This design was run with a modified .lib file in place of the original IHP SG13G2 PDK's. Gate delays, capacitances and power were changed (see the excerpt below), so these are not the results of the original IHP SG13G2. The PDK's .lef, .gds and wire RC files are unchanged.

==> src/rtl/riscv_multicycle_ctrl_if.sv <==
// Control bundle between the multicycle controller and its RV32I datapath.
// The controller is the master: it reads the IR fields and Z and drives every enable and select.
interface riscv_multicycle_ctrl_if;
    logic [6:0] opcode;
    logic [2:0] funct3;
    logic       funct7b5;
    logic       Z;
    logic       PC_wren;
    logic       IR_wren;
    logic       mem_wren;
    logic       regfile_wren;
    logic       addr_sel;
    logic [1:0] ALU_asel;
    logic [1:0] ALU_bsel;
    logic [1:0] result_sel;
    logic [1:0] ximm_sel;
    logic [2:0] ALU_control;
    logic       illegal_instr;

    modport master (
        input  opcode, funct3, funct7b5, Z,
        output PC_wren, IR_wren, mem_wren, regfile_wren, addr_sel,
               ALU_asel, ALU_bsel, result_sel, ximm_sel, ALU_control, illegal_instr
    );
    modport slave (
        output opcode, funct3, funct7b5, Z,
        input  PC_wren, IR_wren, mem_wren, regfile_wren, addr_sel,
               ALU_asel, ALU_bsel, result_sel, ximm_sel, ALU_control, illegal_instr
    );
endinterface

==> src/rtl/riscv_multicycle_ctrl.sv <==
// Moore FSM sequencing a shared-ALU, single-memory multicycle RV32I datapath.
// Memory states hold for MEM_LAT extra cycles; enables fire only on the final one.
module riscv_multicycle_ctrl #(
    parameter int unsigned MEM_LAT = 1
) (
    input  logic                          clk,
    input  logic                          reset,
    riscv_multicycle_ctrl_if.master       bus
);
    localparam logic [3:0] S_FETCH    = 4'd0;
    localparam logic [3:0] S_DECODE   = 4'd1;
    localparam logic [3:0] S_MEMADR   = 4'd2;
    localparam logic [3:0] S_MEMREAD  = 4'd3;
    localparam logic [3:0] S_MEMWB    = 4'd4;
    localparam logic [3:0] S_MEMWRITE = 4'd5;
    localparam logic [3:0] S_EXEC_R   = 4'd6;
    localparam logic [3:0] S_EXEC_I   = 4'd7;
    localparam logic [3:0] S_ALUWB    = 4'd8;
    localparam logic [3:0] S_JAL      = 4'd9;
    localparam logic [3:0] S_BEQ      = 4'd10;

    localparam logic [6:0] OP_LW  = 7'b0000011;
    localparam logic [6:0] OP_SW  = 7'b0100011;
    localparam logic [6:0] OP_R   = 7'b0110011;
    localparam logic [6:0] OP_I   = 7'b0010011;
    localparam logic [6:0] OP_JAL = 7'b1101111;
    localparam logic [6:0] OP_BR  = 7'b1100011;

    localparam logic [3:0] LAT = 4'(MEM_LAT);

    logic [3:0] state_q, state_d;
    logic [3:0] wait_q,  wait_d;
    logic       last;

    assign last = (wait_q == LAT);

    function automatic logic [2:0] alu_dec(input logic [2:0] f3, input logic sub);
        case (f3)
            3'b000:  alu_dec = sub ? 3'b001 : 3'b000;
            3'b110:  alu_dec = 3'b011;
            3'b111:  alu_dec = 3'b010;
            3'b010:  alu_dec = 3'b101;
            default: alu_dec = 3'b000;
        endcase
    endfunction

    always_ff @(posedge clk or posedge reset) begin
        if (reset) begin
            state_q <= S_FETCH;
            wait_q  <= 4'd0;
        end else begin
            state_q <= state_d;
            wait_q  <= wait_d;
        end
    end

    always_comb begin
        state_d = state_q;
        wait_d  = 4'd0;
        case (state_q)
            S_FETCH, S_MEMREAD, S_MEMWRITE: begin
                if (last) begin
                    case (state_q)
                        S_FETCH:   state_d = S_DECODE;
                        S_MEMREAD: state_d = S_MEMWB;
                        default:   state_d = S_FETCH;
                    endcase
                end else begin
                    wait_d = wait_q + 4'd1;
                end
            end
            S_DECODE: begin
                case (bus.opcode)
                    OP_LW, OP_SW: state_d = S_MEMADR;
                    OP_R:         state_d = S_EXEC_R;
                    OP_I:         state_d = S_EXEC_I;
                    OP_JAL:       state_d = S_JAL;
                    OP_BR:        state_d = S_BEQ;
                    default:      state_d = S_FETCH;
                endcase
            end
            S_MEMADR:           state_d = bus.opcode[5] ? S_MEMWRITE : S_MEMREAD;
            S_EXEC_R, S_EXEC_I: state_d = S_ALUWB;
            S_JAL:              state_d = S_ALUWB;
            default:            state_d = S_FETCH;
        endcase
    end

    // Outputs are forced low while reset is high so an abort never leaks a write.
    always_comb begin
        bus.PC_wren       = 1'b0;
        bus.IR_wren       = 1'b0;
        bus.mem_wren      = 1'b0;
        bus.regfile_wren  = 1'b0;
        bus.addr_sel      = 1'b0;
        bus.ALU_asel      = 2'b00;
        bus.ALU_bsel      = 2'b00;
        bus.result_sel    = 2'b00;
        bus.ximm_sel      = 2'b00;
        bus.ALU_control   = 3'b000;
        bus.illegal_instr = 1'b0;
        if (!reset) begin
            case (state_q)
                S_FETCH: begin
                    bus.ALU_bsel   = 2'b10;
                    bus.result_sel = 2'b10;
                    bus.IR_wren    = last;
                    bus.PC_wren    = last;
                end
                S_DECODE: begin
                    bus.ALU_asel = 2'b01;
                    bus.ALU_bsel = 2'b01;
                    bus.ximm_sel = (bus.opcode == OP_JAL) ? 2'b11 : 2'b10;
                    case (bus.opcode)
                        OP_LW, OP_SW, OP_R, OP_I, OP_JAL, OP_BR: bus.illegal_instr = 1'b0;
                        default:                                bus.illegal_instr = 1'b1;
                    endcase
                end
                S_MEMADR: begin
                    bus.ALU_asel = 2'b10;
                    bus.ALU_bsel = 2'b01;
                    bus.ximm_sel = bus.opcode[5] ? 2'b01 : 2'b00;
                end
                S_MEMREAD:  bus.addr_sel = 1'b1;
                S_MEMWB: begin
                    bus.result_sel   = 2'b01;
                    bus.regfile_wren = 1'b1;
                end
                S_MEMWRITE: begin
                    bus.addr_sel = 1'b1;
                    bus.mem_wren = last;
                end
                S_EXEC_R: begin
                    bus.ALU_asel    = 2'b10;
                    bus.ALU_control = alu_dec(bus.funct3, bus.funct7b5);
                end
                S_EXEC_I: begin
                    bus.ALU_asel    = 2'b10;
                    bus.ALU_bsel    = 2'b01;
                    bus.ALU_control = alu_dec(bus.funct3, 1'b0);
                end
                S_ALUWB:    bus.regfile_wren = 1'b1;
                S_JAL: begin
                    bus.ALU_asel = 2'b01;
                    bus.ALU_bsel = 2'b10;
                    bus.PC_wren  = 1'b1;
                end
                S_BEQ: begin
                    bus.ALU_asel    = 2'b10;
                    bus.ALU_control = 3'b001;
                    bus.PC_wren     = ((bus.funct3 == 3'b000) &  bus.Z) |
                                      ((bus.funct3 == 3'b001) & ~bus.Z);
                end
                default: ;
            endcase
        end
    end
endmodule

==> src/flat_wrapper.sv <==
// flat-port wrapper written by rule: the top's interface ports become plain ports
module riscv_multicycle_ctrl_flat 
#(
    parameter int unsigned MEM_LAT = 1
)
  (clk, reset, bus_opcode, bus_funct3, bus_funct7b5, bus_Z, bus_PC_wren, bus_IR_wren, bus_mem_wren, bus_regfile_wren, bus_addr_sel, bus_ALU_asel, bus_ALU_bsel, bus_result_sel, bus_ximm_sel, bus_ALU_control, bus_illegal_instr);
  riscv_multicycle_ctrl_if bus_i ();
  input  logic clk;
  input  logic reset;
  input wire logic [$bits(bus_i.opcode)-1:0] bus_opcode;
  input wire logic [$bits(bus_i.funct3)-1:0] bus_funct3;
  input wire logic [$bits(bus_i.funct7b5)-1:0] bus_funct7b5;
  input wire logic [$bits(bus_i.Z)-1:0] bus_Z;
  output wire logic [$bits(bus_i.PC_wren)-1:0] bus_PC_wren;
  output wire logic [$bits(bus_i.IR_wren)-1:0] bus_IR_wren;
  output wire logic [$bits(bus_i.mem_wren)-1:0] bus_mem_wren;
  output wire logic [$bits(bus_i.regfile_wren)-1:0] bus_regfile_wren;
  output wire logic [$bits(bus_i.addr_sel)-1:0] bus_addr_sel;
  output wire logic [$bits(bus_i.ALU_asel)-1:0] bus_ALU_asel;
  output wire logic [$bits(bus_i.ALU_bsel)-1:0] bus_ALU_bsel;
  output wire logic [$bits(bus_i.result_sel)-1:0] bus_result_sel;
  output wire logic [$bits(bus_i.ximm_sel)-1:0] bus_ximm_sel;
  output wire logic [$bits(bus_i.ALU_control)-1:0] bus_ALU_control;
  output wire logic [$bits(bus_i.illegal_instr)-1:0] bus_illegal_instr;
  assign bus_i.opcode = bus_opcode;
  assign bus_i.funct3 = bus_funct3;
  assign bus_i.funct7b5 = bus_funct7b5;
  assign bus_i.Z = bus_Z;
  assign bus_PC_wren = bus_i.PC_wren;
  assign bus_IR_wren = bus_i.IR_wren;
  assign bus_mem_wren = bus_i.mem_wren;
  assign bus_regfile_wren = bus_i.regfile_wren;
  assign bus_addr_sel = bus_i.addr_sel;
  assign bus_ALU_asel = bus_i.ALU_asel;
  assign bus_ALU_bsel = bus_i.ALU_bsel;
  assign bus_result_sel = bus_i.result_sel;
  assign bus_ximm_sel = bus_i.ximm_sel;
  assign bus_ALU_control = bus_i.ALU_control;
  assign bus_illegal_instr = bus_i.illegal_instr;
  riscv_multicycle_ctrl #(.MEM_LAT(MEM_LAT)) u_core (.clk(clk), .reset(reset), .bus(bus_i));
endmodule
==> config.mk <==
export PLATFORM = ihp-sg13g2
export DESIGN_NAME = riscv_multicycle_ctrl_flat
export DESIGN_NICKNAME = d
export VERILOG_FILES = /design/src/rtl/riscv_multicycle_ctrl_if.sv /design/src/rtl/riscv_multicycle_ctrl.sv /design/src/flat_wrapper.sv
export SDC_FILE = /design/constraint.sdc
export NUM_CORES = 1
export LEC_CHECK = 0
export BUFFER_PORTS_ARGS = -buffer_cell sg13g2_buf_2
export CAP_MARGIN = 20
export CORE_AREA = 18 18 81 84
export CTS_BUF_LIST = sg13g2_buf_8
export CTS_CLUSTER_SIZE = 4
export DETAILED_ROUTE_END_ITERATION = 10
export DIE_AREA = 0 0 99 102
export LIB_FILES = /design/modified/sg13g2_stdcell_typ_1p20V_25C.lib
export PLACE_DENSITY = 0.67
export SYNTH_ARGS = -nofsm -noshare
export SYNTH_HDL_FRONTEND = slang
export SYNTH_SLANG_ARGS = --single-unit
==> constraint.sdc <==
create_clock -name clk -period 1.5 [get_ports clk]
set_input_delay 0.375 -clock clk [delete_from_list [all_inputs] [get_ports clk]]
set_output_delay 0.375 -clock clk [all_outputs]
set_load 0.1 [all_outputs]
==> ihp-sg13g2_excerpts/config.mk <==
# Excerpt of ihp-sg13g2/config.mk
# The design's config.mk overrides what is set with ?=.
export DONT_USE_CELLS += \
sg13g2_lgcp_1 \
sg13g2_sighold \
sg13g2_slgcp_1 \
sg13g2_dfrbp_2
export CORE_MARGIN ?= 17.5
export PLACE_DENSITY ?= 0.65
export MIN_ROUTING_LAYER    ?= Metal2
export MAX_ROUTING_LAYER    ?= Metal5
==> ihp-sg13g2_excerpts/tech.lef <==
# Excerpt of ihp-sg13g2/lef/sg13g2_tech.lef
LAYER Metal2
  TYPE ROUTING ;
  DIRECTION VERTICAL ;
  PITCH 0.48 ;
  WIDTH 0.20 ;
END Metal2
LAYER Metal3
  TYPE ROUTING ;
  DIRECTION HORIZONTAL ;
  PITCH 0.42 ;
  WIDTH 0.20 ;
END Metal3
LAYER Metal4
  TYPE ROUTING ;
  DIRECTION VERTICAL ;
  PITCH 0.48 ;
  WIDTH 0.20 ;
END Metal4
LAYER Metal5
  TYPE ROUTING ;
  DIRECTION HORIZONTAL ;
  PITCH 0.42 ;
  WIDTH 0.20 ;
END Metal5
# Excerpt of ihp-sg13g2/lef/sg13g2_stdcell.lef
SITE CoreSite
  CLASS CORE ;
  SIZE 0.48 BY 3.78 ;
END CoreSite
==> ihp-sg13g2_excerpts/setRC.tcl <==
# Excerpt of ihp-sg13g2/setRC.tcl
# kohm/um and pF/um, for estimates until the routed wires are extracted.
set_layer_rc -layer Metal2 -resistance 2.53519E-03 -capacitance 1.69121E-04
set_layer_rc -layer Metal3 -resistance 1.54329E-03 -capacitance 1.82832E-04
set_layer_rc -layer Metal4 -resistance 6.31424E-04 -capacitance 1.66454E-04
set_layer_rc -layer Metal5 -resistance 6.84051E-04 -capacitance 8.57431E-05
set_wire_rc -signal -resistance 2.07259E-03 -capacitance 1.73072E-04
set_wire_rc -clock -resistance 2.48603E-03 -capacitance 1.44812E-04
==> ihp-sg13g2_excerpts/modified/cells.lib <==
/* Modified .lib (not the original IHP SG13G2 values) */
/* An excerpt, not the whole library; the values are the modified ones that the flow read. Cells:
   for some kinds of gate, the type with the most total area after synthesis (run 1). Some cells of
   the worst setup path after layout (run 1) are included. Some of that path's arcs have their delay
   table, with only the index points near the path's slews and loads. The other tables are samples,
   cut to their first index points. Other cells, attributes and tables are omitted. */
/* /design/modified/sg13g2_stdcell_typ_1p20V_25C.lib (modified) */
library (sg13g2_stdcell_typ_1p20V_25C) {
  delay_model : table_lookup;
  capacitive_load_unit (1,pf);
  leakage_power_unit : "1pW";
  time_unit : "1ns";
  voltage_unit : "1V";
  input_threshold_pct_fall : 50;
  input_threshold_pct_rise : 50;
  nom_voltage : 1.2;
  output_threshold_pct_fall : 50;
  output_threshold_pct_rise : 50;
  slew_lower_threshold_pct_fall : 20;
  slew_lower_threshold_pct_rise : 20;
  slew_upper_threshold_pct_fall : 80;
  slew_upper_threshold_pct_rise : 80;
  power_lut_template (POWER_7x7ds1) {
    variable_1 : input_transition_time;
    variable_2 : total_output_net_capacitance;
  }
  lu_table_template (TIMING_DELAY_7x7ds1) {
    variable_1 : input_net_transition;
    variable_2 : total_output_net_capacitance;
  }
  power_lut_template (passive_POWER_7x1ds1) {
    variable_1 : input_transition_time;
  }
  cell (sg13g2_a21oi_1) {
    area : 9.072;
    cell_leakage_power : 127.069;
    pin (Y) {
      direction : "output";
      function : "!((A1*A2)+B1)";
    }
    pin (A1) {
      direction : "input";
      capacitance : 0.00265225;
    }
    pin (A2) {
      direction : "input";
      capacitance : 0.00268355;
    }
    pin (B1) {
      direction : "input";
      capacitance : 0.0025329;
    }
  }
  cell (sg13g2_a21oi_2) {
    area : 14.5152;
    pin (Y) {
      direction : "output";
      function : "!((A1*A2)+B1)";
      timing () {
        related_pin : "A1";
        timing_sense : negative_unate;
        timing_type : combinational;
        cell_rise (TIMING_DELAY_7x7ds1) {
          index_1 ("0.0966, 0.174");
          index_2 ("0.001, 0.0468");
          values ( \
            "0.0578762, 0.181368", \
            "0.0690061, 0.204698" \
          );
        }
      }
    }
    pin (A1) {
      direction : "input";
      capacitance : 0.00511548;
    }
    pin (A2) {
      direction : "input";
      capacitance : 0.00535065;
    }
    pin (B1) {
      direction : "input";
      capacitance : 0.0049633;
    }
  }
  cell (sg13g2_and2_1) {
    area : 9.072;
    cell_leakage_power : 225.68;
    pin (X) {
      direction : "output";
      function : "(A*B)";
    }
    pin (A) {
      direction : "input";
      capacitance : 0.00200862;
    }
    pin (B) {
      direction : "input";
      capacitance : 0.00200353;
    }
  }
  cell (sg13g2_and4_1) {
    area : 14.5152;
    pin (X) {
      direction : "output";
      function : "(A*B*C*D)";
      timing () {
        related_pin : "A";
        timing_sense : positive_unate;
        timing_type : combinational;
        cell_rise (TIMING_DELAY_7x7ds1) {
          index_1 ("0.0186, 0.0966");
          index_2 ("0.001, 0.0234, 0.039");
          values ( \
            "0.169537, 0.293009, 0.360905", \
            "0.214351, 0.338845, 0.406621" \
          );
        }
      }
    }
    pin (A) {
      direction : "input";
      capacitance : 0.00187212;
    }
    pin (B) {
      direction : "input";
      capacitance : 0.00197167;
    }
    pin (C) {
      direction : "input";
      capacitance : 0.00196804;
    }
    pin (D) {
      direction : "input";
      capacitance : 0.00197433;
    }
  }
  cell (sg13g2_buf_16) {
    area : 45.36;
    pin (X) {
      direction : "output";
      function : "A";
      timing () {
        related_pin : "A";
        timing_sense : positive_unate;
        timing_type : combinational;
        cell_rise (TIMING_DELAY_7x7ds1) {
          index_1 ("0.0966, 0.174");
          index_2 ("0.001, 0.3744");
          values ( \
            "0.108588, 0.19578", \
            "0.13691, 0.226441" \
          );
        }
      }
    }
    pin (A) {
      direction : "input";
      capacitance : 0.0197779;
    }
  }
  cell (sg13g2_buf_8) {
    area : 23.5872;
    cell_leakage_power : 1142.94;
    pin (X) {
      direction : "output";
      function : "A";
    }
    pin (A) {
      direction : "input";
      capacitance : 0.0099363;
    }
  }
  cell (sg13g2_dfrbpq_1) {
    area : 48.9888;
    cell_leakage_power : 673.881;
    pin (Q) {
      direction : "output";
      function : "IQ";
    }
    pin (CLK) {
      direction : "input";
      capacitance : 0.00282507;
      internal_power () {
        rise_power (passive_POWER_7x1ds1) {
          index_1 ("0.0186, 0.0966");
          values ( \
            "0.00927931, 0.00895482" \
          );
        }
      }
    }
    pin (D) {
      direction : "input";
      capacitance : 0.00144801;
    }
    pin (RESET_B) {
      direction : "input";
      capacitance : 0.00518839;
    }
    ff (IQ,IQN) {
      clear : "RESET_B'";
      clocked_on : "CLK";
      next_state : "D";
    }
  }
  cell (sg13g2_dfrbpq_2) {
    area : 50.8032;
    pin (Q) {
      direction : "output";
      function : "IQ";
      timing () {
        related_pin : "CLK";
        timing_sense : non_unate;
        timing_type : rising_edge;
        cell_rise (TIMING_DELAY_7x7ds1) {
          index_1 ("0.0186, 0.0966");
          index_2 ("0.001, 0.0468");
          values ( \
            "0.249544, 0.356475", \
            "0.305492, 0.41241" \
          );
        }
      }
    }
    pin (CLK) {
      direction : "input";
      capacitance : 0.00283464;
    }
    pin (D) {
      direction : "input";
      capacitance : 0.00145175;
    }
    pin (RESET_B) {
      direction : "input";
      capacitance : 0.00523333;
    }
    ff (IQ,IQN) {
      clear : "RESET_B'";
      clocked_on : "CLK";
      next_state : "D";
    }
  }
  cell (sg13g2_inv_1) {
    area : 5.4432;
    cell_leakage_power : 60.4831;
    pin (Y) {
      direction : "output";
      function : "!(A)";
      timing () {
        related_pin : "A";
        timing_sense : negative_unate;
        timing_type : combinational;
        cell_rise (TIMING_DELAY_7x7ds1) {
          index_1 ("0.0186, 0.0966, 0.174");
          index_2 ("0.001, 0.0234, 0.039");
          values ( \
            "0.027968, 0.11546, 0.174266", \
            "0.0541734, 0.173235, 0.234385", \
            "0.0672646, 0.219001, 0.287282" \
          );
        }
      }
    }
    pin (A) {
      direction : "input";
      capacitance : 0.00295347;
    }
  }
  cell (sg13g2_mux2_1) {
    area : 18.144;
    cell_leakage_power : 251.266;
    pin (X) {
      direction : "output";
      function : "(!S*A0)+(S*A1)";
      timing () {
        related_pin : "A0";
        timing_sense : positive_unate;
        timing_type : combinational;
        cell_rise (TIMING_DELAY_7x7ds1) {
          index_1 ("0.0186, 0.0966");
          index_2 ("0.001, 0.0234");
          values ( \
            "0.0964255, 0.182619", \
            "0.13977, 0.226369" \
          );
        }
      }
    }
    pin (A0) {
      direction : "input";
      capacitance : 0.00258591;
    }
    pin (A1) {
      direction : "input";
      capacitance : 0.00268269;
    }
    pin (S) {
      direction : "input";
      capacitance : 0.00469679;
    }
  }
  cell (sg13g2_nand2_1) {
    area : 7.2576;
    cell_leakage_power : 71.4961;
    pin (Y) {
      direction : "output";
      function : "!(A*B)";
      timing () {
        related_pin : "A";
        timing_sense : negative_unate;
        timing_type : combinational;
        cell_rise (TIMING_DELAY_7x7ds1) {
          index_1 ("0.0186, 0.0966");
          index_2 ("0.001, 0.0234");
          values ( \
            "0.0256713, 0.0981521", \
            "0.0493873, 0.14635" \
          );
        }
      }
      internal_power () {
        related_pin : "B";
        rise_power (POWER_7x7ds1) {
          index_1 ("0.0186, 0.0966");
          index_2 ("0.001, 0.0234");
          values ( \
            "0.00153452, 0.00165058", \
            "0.00141451, 0.0015435" \
          );
        }
      }
    }
    pin (A) {
      direction : "input";
      capacitance : 0.00288593;
    }
    pin (B) {
      direction : "input";
      capacitance : 0.00297812;
    }
  }
  cell (sg13g2_nor2_1) {
    area : 7.2576;
    cell_leakage_power : 97.8497;
    pin (Y) {
      direction : "output";
      function : "!(A+B)";
      internal_power () {
        related_pin : "B";
        rise_power (POWER_7x7ds1) {
          index_1 ("0.0186, 0.0966");
          index_2 ("0.001, 0.0234");
          values ( \
            "0.00161027, 0.00191146", \
            "0.00155014, 0.00172886" \
          );
        }
      }
    }
    pin (A) {
      direction : "input";
      capacitance : 0.00291905;
    }
    pin (B) {
      direction : "input";
      capacitance : 0.0028023;
    }
  }
  cell (sg13g2_nor2b_2) {
    area : 12.7008;
    pin (Y) {
      direction : "output";
      function : "!(A+!B_N)";
      timing () {
        related_pin : "B_N";
        timing_sense : positive_unate;
        timing_type : combinational;
        cell_rise (TIMING_DELAY_7x7ds1) {
          index_1 ("0.0966, 0.174, 0.3294");
          index_2 ("0.001, 0.0468, 0.078");
          values ( \
            "0.0967647, 0.209265, 0.284034", \
            "0.117719, 0.230878, 0.305618", \
            "0.148484, 0.26297, 0.337741" \
          );
        }
      }
    }
    pin (A) {
      direction : "input";
      capacitance : 0.00544478;
    }
    pin (B_N) {
      direction : "input";
      capacitance : 0.00257325;
    }
  }
  cell (sg13g2_o21ai_1) {
    area : 9.072;
    cell_leakage_power : 117.775;
    pin (Y) {
      direction : "output";
      function : "!((A1+A2)*B1)";
      timing () {
        related_pin : "A2";
        timing_sense : negative_unate;
        timing_type : combinational;
        cell_fall (TIMING_DELAY_7x7ds1) {
          index_1 ("0.0186, 0.0966");
          index_2 ("0.001, 0.0234, 0.039");
          values ( \
            "0.0585904, 0.199173, 0.294811", \
            "0.0932227, 0.251424, 0.348298" \
          );
        }
      }
    }
    pin (A1) {
      direction : "input";
      capacitance : 0.00384357;
    }
    pin (A2) {
      direction : "input";
      capacitance : 0.00380828;
    }
    pin (B1) {
      direction : "input";
      capacitance : 0.00365898;
    }
  }
  cell (sg13g2_or2_1) {
    area : 9.072;
    cell_leakage_power : 130.98;
    pin (X) {
      direction : "output";
      function : "(A+B)";
      timing () {
        related_pin : "A";
        timing_sense : positive_unate;
        timing_type : combinational;
        cell_rise (TIMING_DELAY_7x7ds1) {
          index_1 ("0.0186, 0.0966, 0.174");
          index_2 ("0.001, 0.0234, 0.039");
          values ( \
            "0.064258, 0.139469, 0.188982", \
            "0.106625, 0.182432, 0.232006", \
            "0.133947, 0.210745, 0.260272" \
          );
        }
      }
    }
    pin (A) {
      direction : "input";
      capacitance : 0.00281437;
    }
    pin (B) {
      direction : "input";
      capacitance : 0.00261872;
    }
  }
  cell (sg13g2_xor2_1) {
    area : 14.5152;
    cell_leakage_power : 280.922;
    pin (X) {
      direction : "output";
      function : "(A^B)";
      timing () {
        related_pin : "A";
        timing_sense : non_unate;
        timing_type : combinational;
        cell_rise (TIMING_DELAY_7x7ds1) {
          index_1 ("0.0186, 0.0966, 0.174");
          index_2 ("0.001, 0.0234");
          values ( \
            "0.0599007, 0.19448", \
            "0.0890864, 0.228242", \
            "0.106947, 0.256663" \
          );
        }
      }
    }
    pin (A) {
      direction : "input";
      capacitance : 0.00591763;
    }
    pin (B) {
      direction : "input";
      capacitance : 0.00528968;
    }
  }
}
Results with the modified .lib:
==> The excerpt's cells in the synthesized netlist (run 1) <==
{ "synth_cells_by_type": {"columns": ["cell", "n", "total_area_um2"], "rows": [
  ["dfrbpq_1", 8, 391.9],
  ["nor2_1", 13, 94.3],
  ["nand2_1", 10, 72.6],
  ["xor2_1", 4, 58.1],
  ["a21oi_1", 6, 54.4],
  ["o21ai_1", 6, 54.4],
  ["and2_1", 4, 36.3],
  ["mux2_1", 2, 36.3],
  ["inv_1", 6, 32.7],
  ["or2_1", 3, 27.2],
  ["buf_8", 1, 23.6],
  ["and4_1", 1, 14.5],
  ["types not in the excerpt (17)", 45, 478.9],
  ["all cells", 109, 1375.2]
]} }

==> Worst setup path after layout (run 1), arc by arc <==
Extracted parasitics: loads include the wires, and delays are computed at the effective capacitance, not at the whole load.
{ "layout_path_start": {"path_kind": "register -> output", "launch_clk_at_ns": 0.1432} }
{ "layout_arcs": {"columns": ["cell", "arc", "edge_in_out", "input_wire_delay_ns", "input_slew_ns", "output_load_pF", "arc_delay_ns"], "rows": [
  ["dfrbpq_2", "CLK->Q", "rise->rise", 0.0000, 0.0264, 0.0275, 0.3168],
  ["nor2b_2", "B_N->Y", "rise->rise", 0.0002, 0.0998, 0.0118, 0.1241],
  ["and4_1", "A->X", "rise->rise", 0.0001, 0.0604, 0.0044, 0.2127],
  ["o21ai_1", "A2->Y", "rise->fall", 0.0000, 0.0651, 0.0109, 0.1457],
  ["a21oi_2", "A1->Y", "fall->rise", 0.0002, 0.1292, 0.0272, 0.1357],
  ["buf_16", "A->X", "rise->rise", 0.0008, 0.1179, 0.1026, 0.1397]
]} }
{ "layout_path_end": {"arrival_ns": 1.2205, "required_ns": 1.1250, "setup_slack_ns": -0.0955} }

Results with the modified .lib:
==> out/qor.yml, run 1 <==
run_status:
  status: "finished with violations"
  failed_checks: "negative setup slack"
clock_network:
  clock-sinks: 8
  htreeDepth: 1
  insertion_delay_ns: 0.14
  cts_buffers: 3
  cts.path.max_buffers: 2
  cts_root_buf: "buf_8"
  clk_pin_slew_worst_paths_ns: 0.03
  cts_hold_buf: 0
  cts_tree: "done"
drt:
  vias: 1082
  vias_per_cell: 5.91
  drc: 0
  dr.pass1.iters: 4
  drt-total-wl_um: 4360
  ant_nets: 0
  first_iter_violations: 121
  drt-wirelength-per-cell_um: 23.8
yosys:
  synth_top_area_share_pct: 28.5
  syn_area_per_cell_um2: 12.6
  synth-main-ff-cell: "dfrbpq_1"
  syn_area_um2: 1380
  synthTopCellsByArea: "dfrbpq_1, nor2_1, nand2_1"
  yosys_warnings: 1
  synth_most_common_cell: "nor2_1"
  ys_seq_area_share_pct: 28.5
  ys_ff_latch: 8
  yosys-top-cells-count: "nor2_1, nand2_1, dfrbpq_1"
  synth.largest_area_cell: "dfrbpq_1"
  synthCells: 109
  syn-num-nets: 123
  yosysUniqueCellTypes: 29
floorplanning:
  die_x_um: 99
  die_y_um: 102
  n_tap_cell: 0
  ios: 31
  dieArea_um2: 10100
  initial_core_util_pct: 34.3
  core-area_um2: 4010
  rows: 17
sta:
  max_freq_ghz: 0.627
  fin_worst_skew_ns: 0.00119
  setup_ws_ns: -0.0955
  slew_headroom_pct: 88.9
  hold_viol: 0
  worst_pin_slew_ns: 0.278
  drv_fanout: 0
  min_period_ns: 1.60
  rsz0062_at_grt: "true"
  finalCritPeriodShare_pct: 106
  finalSetupViolCount: 10
  maxSlewViolCount: 0
grt:
  grt_pass1_vias: 1061
  grt_pass1_wl_um: 6700
  grt.overflow.total: 0
  grt_max_degree: 9
  antenna_found_initial: 0
  grtUsageTotal_pct: 5.92
critical_path:
  reg2regPathDepth: 6
  rr_endpoint: "u_core.state_q[2]"
  startpoint: "u_core.state_q[2]"
  worstPathArrival_ns: 1.22
  cp_data_required_time_ns: 1.12
  rrSetupSlack_ns: 0.02
  timing.rr.start: "u_core.state_q[2]"
  worst_setup_path_start_kind: "flop"
  crit_path_end_kind: "output pin"
  critical_path_class: "flop to output pin"
  path_max_fanout: 4
hold_path:
  holdCritStartpoint: "u_core.wait_q[1]"
  holdPathEnd: "u_core.wait_q[1]"
  whs_path_depth: 2
  hold_path_class: "flop to flop"
finish:
  final_cell_area_um2: 2830
  drive_gt1_share_pct: 47.0
  syn_to_final_growth_pct: 106
  antenna_cells: 0
  final_nets: 198
placed_design:
  io_buffers: 30
  dpl-instance-area_um2: 2460
  place_ws_ns: -0.0481
  gp_congestion: 0.506
  place_hpwl_um: 3020
power_and_ir_drop:
  p_per_area_nw_per_um2: 617
  p_leak_nw: 131
  max-vdd-ir-drop_uv: 4380
  fin_total_pwr_mw: 1.75
run:
  cap_violations: 0
-- per-layer routing --
layer   up-vias  routed length [um]  track usage [%]
Metal1      533                   -                -
Metal2      494                2470             16.5
Metal3       55                1570             8.06
Metal4        0                 324                0
Metal5        -                   0                0
-- cell type report --
class,count,area (um2)
inverter,6,39.9
timing repair buffer,74,1260
multi-input combinational,91,1050
clock buffer,3,70.8
fill,171,1180
sequential,8,401
clock inverter,1,5.44
-- what timing repair did --
item,in CTS,in global routing
pin swaps,11,16
setup endpoints to repair,14,19
gates cloned,0,0
setup buffers,16,9
resized for setup,16,18
-- power breakdown --
part	total [mW]	switching, mW	internal [mW]
Sequential	0.361	0.0472	0.313
Clock	0.173	0.0605	0.113
Combinational	1.21	0.704	0.508
Total	1.75	0.812	0.935
-- worst max-delay path by stage --
stage / endpoint / depth (start not counted)
6_report: bus_ALU_control[0] / 5
3_5_place_dp: bus_ALU_control[0] / 6
4_1_cts: bus_ALU_control[0] / 5
2_1_floorplan: bus_illegal_instr / 4
3_3_place_gp: bus_PC_wren / 6
5_1_grt: bus_ALU_asel[1] / 5
-- stage by stage --
| stage | TNS [ns] | std cells | hold slack, ns | util (%) |
|---|---|---|---|---|
| after global routing | -1.56 | 183 | 0.482 | 70.5 |
| after floorplan | -0.903 | 109 | 0.390 | - |
| final | -0.586 | 183 | 0.452 | 70.5 |
| after global placement | -0.00516 | 158 | 0.428 | 61.4 |
| after CTS | -0.282 | 178 | 0.459 | 67.6 |
| after detailed placement | -0.0614 | 158 | 0.443 | 61.4 |
-- sequential cells by signal (all words and copies together) (netlist names) --
register,flops
u_core.wait_q,4
u_core.state_q,4
-- layout by cell type, fill, tap and decap left out, drive strengths merged, types with 3 or more instances in the layout --
cell type  instances
buf               77
nor2              13
nand2             10
dfrbpq             8
nor3               7
inv                7
o21ai              6
a21oi              6
nand3              5
nor4               5
or2                5
nor2b              5
a22oi              4
xor2               4
nand2b             4
and2               4
xnor2              3
-- worst max-delay path: stages, from the launching register on --
cell and delay, ns:
dfrbpq_2 0.32, nor2b_2 0.12, and4_1 0.21, o21ai_1 0.15, a21oi_2 0.14, buf_16 0.14
-- cells by family after synthesis --
family                    Yosys count  share of synthesized area (%)
muxes                               2                           2.64
AOI/OAI and AO/OA                  17                           12.0
and+or+nand+nor                    65                           43.3
buffers and inverters              10                           6.20
xor gates and xnor gates            7                           7.39
DFF                                 8                           28.5
No activity file was read; power rests on OpenSTA's default activity.
==> inputs of run 2 (changes only) <==
--- a/config.mk
+++ b/config.mk
@@ -8,7 +8,6 @@
 export BUFFER_PORTS_ARGS = -buffer_cell sg13g2_buf_2
 export CAP_MARGIN = 20
 export CORE_AREA = 18 18 81 84
-export CTS_BUF_LIST = sg13g2_buf_8
 export CTS_CLUSTER_SIZE = 4
 export DETAILED_ROUTE_END_ITERATION = 10
 export DIE_AREA = 0 0 99 102
Results with the modified .lib:
==> run 2 against run 1 <==
The run still ends with negative setup slack unresolved; maximum frequency down 3.2%; total power down 6.5%; clock skew rose by 0.0085 ns; count of clock-buffer cells in the layout is 1 higher; register-to-register slack worse by 0.07 ns.
==> out/qor.yml, run 2 (synthesized netlist as in run 1, its figures left out) <==
run_status:
  status: "finished with violations"
  failed_checks: "negative setup slack"
critical_path:
  cp_cell_sequence: "nor2b_2 -> and4_1 -> o21ai_1 -> a21oi_2 -> buf_16"
  timing.rr.start: "u_core.state_q[2]"
  cp_data_required_time_ns: 1.12
  critPathBufInv: 1
  slowest_stage: "dfrbpq_2"
  worst_setup_path_start_kind: "flop"
  path_max_fanout: 4
  rr_endpoint: "u_core.state_q[2]"
  reg2regPathDepth: 6
  worstPathArrival_ns: 1.27
  crit_path_end_kind: "output pin"
  max_stage_delay_ns: 0.33
  rrSetupSlack_ns: -0.05
  critPathTopFamily: "simple AND/OR/NAND/NOR gates"
  critical_path_class: "flop to output pin"
clock_network:
  cts.path.max_buffers: 2
  cts_tree: "done"
  cts_buffers: 3
  clk_pin_slew_worst_paths_ns: 0.07
  insertion_delay_ns: 0.19
  clock-sinks: 8
  cts_root_buf: "buf_2"
  htreeDepth: 1
sta:
  worst_pin_slew_ns: 0.275
  hold_viol: 0
  setup_ws_ns: -0.148
  min_period_ns: 1.65
  finalSetupViolCount: 17
  rsz0062_at_grt: "true"
  drv_fanout: 0
  slew_headroom_pct: 89.0
  whs_ns: 0.475
  max_freq_ghz: 0.607
  maxSlewViolCount: 0
  fin_worst_skew_ns: 0.00967
  finalCritPeriodShare_pct: 110
hold_path:
  holdPathEnd: "u_core.wait_q[1]"
  hold_path_class: "flop to flop"
  whs_path_depth: 2
  holdCritStartpoint: "u_core.wait_q[1]"
floorplanning:
  die_y_um: 102
  die_x_um: 99
  ios: 31
  rows: 17
  core-area_um2: 4010
  dieArea_um2: 10100
  n_tap_cell: 0
  initial_core_util_pct: 34.3
power_and_ir_drop:
  switching_share_pct: 48.8
  net-switching-power_uw: 797
  p_comb_share_pct: 72.8
  p_per_area_nw_per_um2: 591
  max-vdd-ir-drop_uv: 4070
  p_seq_share_pct: 22.0
  p_leak_nw: 128
  p_clk_share_pct: 5.3
  intPower_uw: 836
grt:
  grt_pass1_wl_um: 6880
  antenna_found_initial: 0
  grtUsageTotal_pct: 6.08
  grt_pass1_vias: 1069
  grt.overflow.total: 0
  grt_max_degree: 9
finish:
  drive_gt1_share_pct: 46.7
  antenna_cells: 0
  fillCellCount: 184
  final_nets: 199
  reg.largest.list: "u_core.state_q: 4 flops, u_core.wait_q: 4 flops"
  multi_input_area_um2: 1040
  mostFrequentLayoutCells: "buf_1, buf_2, buf_16"
  seq_area_um2: 403
  final_common_cell: "buf_1"
  syn_to_final_growth_pct: 101
drt:
  vias: 1102
  drt-wirelength-per-cell_um: 23.6
  drt-total-wl_um: 4350
  vias_per_cell: 5.99
  drc: 0
  first_iter_violations: 130
  dr.pass1.iters: 4
  ant_nets: 0
placed_design:
  gp_congestion: 0.506
  place_ws_ns: -0.0481
  io_buffers: 30
  place_hpwl_um: 3020
run:
  cap_violations: 0
## run 2: area by class of cell
class	count	area share, %
repair buffers	75	44.9
flip-flops and latches	8	14.6
multi-input cells	91	37.6
clock buffers	4	1.25
inverters	6	1.58
## run 2: what timing repair did
action,in CTS,in global routing
cloned,0,0
hold buffers,0,0
resized for setup,19,14
setup buffers,18,11
endpoints found under the setup margin,17,20
pin swaps,12,13
## run 2: power groups by stage
stage	Clock (mW)	Combinational, mW	Sequential [mW]
floorplan	0	0.648	0.338
global route	0.0963	1.26	0.365
global placement	0	1.03	0.355
CTS	0.0856	1.12	0.353
finish	0.0860	1.19	0.359
detailed placement	0	1.04	0.357
## run 2: metal layers
| layer | up-vias | share of wire [%] | track usage, % | routed length (um) |
|---|---|---|---|---|
| Metal4 | 0 | 6.3 | 0 | 274 |
| Metal1 | 532 | - | - | - |
| Metal2 | 509 | 57 | 17.0 | 2490 |
| Metal3 | 61 | 36 | 8.25 | 1580 |
| Metal5 | - | 0 | 0 | 0 |
## run 2: worst max-delay path by stage
stage / startpoint / end / slack, ns / depth (start not counted)
after floorplan: u_core.state_q[3] / bus_illegal_instr / -0.40 / 4
after global placement: bus_funct3[0] / bus_PC_wren / -0.005 / 6
after detailed placement: bus_funct3[1] / bus_ALU_control[0] / -0.05 / 6
after CTS: u_core.state_q[2] / bus_ALU_control[0] / -0.12 / 5
after global routing: u_core.state_q[2] / bus_ALU_control[0] / -0.21 / 5
final: u_core.state_q[2] / bus_ALU_control[0] / -0.15 / 5
## run 2: worst register-to-register path, stage delays in order, from the launching register on
cell and delay (ns):
dfrbpq_2 0.32, buf_2 0.13, or2_2 0.20, buf_2 0.11
or4_1 0.26, o21ai_1 0.20, mux2_1 0.15
## run 2: through the flow
step           setup TNS (ns)  cell area, um2  cells  total power [mW]  utilization (%)
2_1_floorplan          -0.903            1510    109             0.986                -
3_3_place_gp         -0.00516            2460    158              1.38             61.4
3_5_place_dp          -0.0614            2460    158              1.40             61.4
4_1_cts                -0.849            2690    180              1.56             67.0
5_1_grt                 -2.56            2760    184              1.72             68.9
6_report                -1.20            2760    184              1.63             68.9
==> inputs of run 3 (changes only) <==
--- a/config.mk
+++ b/config.mk
@@ -12,6 +12,7 @@
 export DETAILED_ROUTE_END_ITERATION = 10
 export DIE_AREA = 0 0 99 102
 export LIB_FILES = /design/modified/sg13g2_stdcell_typ_1p20V_25C.lib
+export MAX_ROUTING_LAYER = Metal4
 export PLACE_DENSITY = 0.67
 export SYNTH_ARGS = -nofsm -noshare
 export SYNTH_HDL_FRONTEND = slang
Results with the modified .lib:
==> run 3 against run 2 <==
Critical endpoint unchanged; cell count is the same; critical path depth stayed put; largest power group unchanged; the run still ends with negative setup slack unresolved; critical path type unchanged; maximum frequency hardly changed; sequential cell count is the same.
==> out/qor.yml, run 3 (synthesized netlist as in run 1, its figures left out) <==
sta:
  finalSetupViolCount: 17
  maxSlewViolCount: 0
  fin_worst_skew_ns: 0.00791
  min_period_ns: 1.65
  finalCritPeriodShare_pct: 110
  hold_viol: 0
  setup_ws_ns: -0.149
  slew_headroom_pct: 89.4
  max_freq_ghz: 0.606
  worst_pin_slew_ns: 0.267
  rsz0062_at_grt: "true"
  drv_fanout: 0
  whs_ns: 0.474
finish:
  reg.largest.list: "u_core.state_q: 4 flops, u_core.wait_q: 4 flops"
  syn_to_final_growth_pct: 101
  multi_input_area_um2: 1040
  fillCellCount: 184
  drive_gt1_share_pct: 46.7
  final_common_cell: "buf_1"
  final_nets: 199
  final_cells: 184
  antenna_cells: 0
  seq_area_um2: 403
  mostFrequentLayoutCells: "buf_1, buf_2, buf_16"
run_status:
  failed_checks: "negative setup slack"
  status: "finished with violations"
clock_network:
  cts_tree: "done"
  cts_root_buf: "buf_2"
  htreeDepth: 1
  clock-sinks: 8
  insertion_delay_ns: 0.18
  cts_hold_buf: 0
  clk_pin_slew_worst_paths_ns: 0.06
  cts.path.max_buffers: 2
  cts_buffers: 3
critical_path:
  critPathTopFamily: "simple AND/OR/NAND/NOR gates"
  critPathBufInv: 1
  rr_endpoint: "u_core.state_q[2]"
  crit_path_end_kind: "output pin"
  slowest_stage: "dfrbpq_2"
  worstPathArrival_ns: 1.27
  rrSetupSlack_ns: -0.04
  timing.rr.start: "u_core.state_q[2]"
  cp_data_required_time_ns: 1.12
  reg2regPathDepth: 6
  path_max_fanout: 4
  worst_setup_path_start_kind: "flop"
  cp_cell_sequence: "nor2b_2 -> and4_1 -> o21ai_1 -> a21oi_2 -> buf_16"
  critical_path_class: "flop to output pin"
  max_stage_delay_ns: 0.34
floorplanning:
  ios: 31
  die_x_um: 99
  die_y_um: 102
  initial_core_util_pct: 34.3
  core-area_um2: 4010
  n_tap_cell: 0
  rows: 17
  dieArea_um2: 10100
drt:
  first_iter_violations: 112
  drt-wirelength-per-cell_um: 23.7
  metal3_wirelength_um: 1620
  drt-total-wl_um: 4370
  vias: 1100
  drc: 0
  ant_nets: 0
  dr.pass1.iters: 4
  metal4_length_um: 270
  route.layer.metal2.wl_um: 2480
  vias_per_cell: 5.98
power_and_ir_drop:
  p_per_area_nw_per_um2: 590
  switching_share_pct: 48.7
  p_seq_share_pct: 22.1
  p_clk_share_pct: 5.2
  p_leak_nw: 128
  intPower_uw: 836
  net-switching-power_uw: 793
  max-vdd-ir-drop_uv: 4090
  p_comb_share_pct: 72.8
grt:
  grtUsageTotal_pct: 8.41
  grt.overflow.total: 0
  antenna_found_initial: 0
  grt_pass1_wl_um: 6880
  grt_max_degree: 9
  grt_pass1_vias: 1074
hold_path:
  holdPathEnd: "u_core.wait_q[1]"
  hold_path_class: "flop to flop"
  holdCritStartpoint: "u_core.wait_q[1]"
  whs_path_depth: 2
placed_design:
  gp_congestion: 0.627
  place_inst: 158
  io_buffers: 30
  place_hpwl_um: 3020
run:
  cap_violations: 0
## run 3: cell counts in the layout (fill, tap and decap cells not counted)
Identical to the previous run, type by type.
## run 3: power by group through the flow
stage	Clock [mW]	Combinational, mW	Sequential (mW)
3_5_place_dp	0	1.04	0.357
3_3_place_gp	0	1.03	0.355
2_1_floorplan	0	0.648	0.338
5_1_grt	0.0963	1.26	0.365
4_1_cts	0.0856	1.12	0.353
6_report	0.0845	1.19	0.359
## run 3: through the flow
step	power, mW	TNS, ns	util, %	setup slack (ns)	cell area [um2]
floorplan	0.986	-0.903	-	-0.405	1510
global placement	1.38	-0.00516	61.4	-0.00516	2460
detailed placement	1.40	-0.0614	61.4	-0.0481	2460
CTS	1.56	-0.849	67.0	-0.123	2690
global route	1.72	-2.56	68.9	-0.211	2760
finish	1.63	-1.23	68.9	-0.149	2760
## run 3: worst max path at each step
stage | slack (ns) | start | to | cells past startpoint
2_1_floorplan | -0.40 | u_core.state_q[3] | bus_illegal_instr | 4
3_3_place_gp | -0.005 | bus_funct3[0] | bus_PC_wren | 6
3_5_place_dp | -0.05 | bus_funct3[1] | bus_ALU_control[0] | 6
4_1_cts | -0.12 | u_core.state_q[2] | bus_ALU_control[0] | 5
5_1_grt | -0.21 | u_core.state_q[2] | bus_ALU_control[0] | 5
6_report | -0.15 | u_core.state_q[2] | bus_ALU_control[0] | 5
## run 3: final cells by class
| cell class | instances | share of cell area (%) |
|---|---|---|
| sequential | 8 | 14.6 |
| multi-input combinational | 91 | 37.6 |
| inverter | 6 | 1.58 |
| clock buffer | 4 | 1.25 |
| timing repair buffer | 75 | 44.9 |
## run 3: what timing repair did
action,CTS,global route
pin swaps,12,13
setup endpoints to repair,17,20
setup buffers,18,11
gates resized for setup,19,14
## run 3: routing by layer
layer   share of wire, %  GRT usage, %
Metal3                37          8.21
Metal5                 0             -
Metal2                57          17.1
Metal4               6.2             0
## run 3: tightest hold or removal path, cell delays in order (launching register included)
cell and delay (ns):
dfrbpq_2 0.32, xnor2_1 0.09, nor2_1 0.03
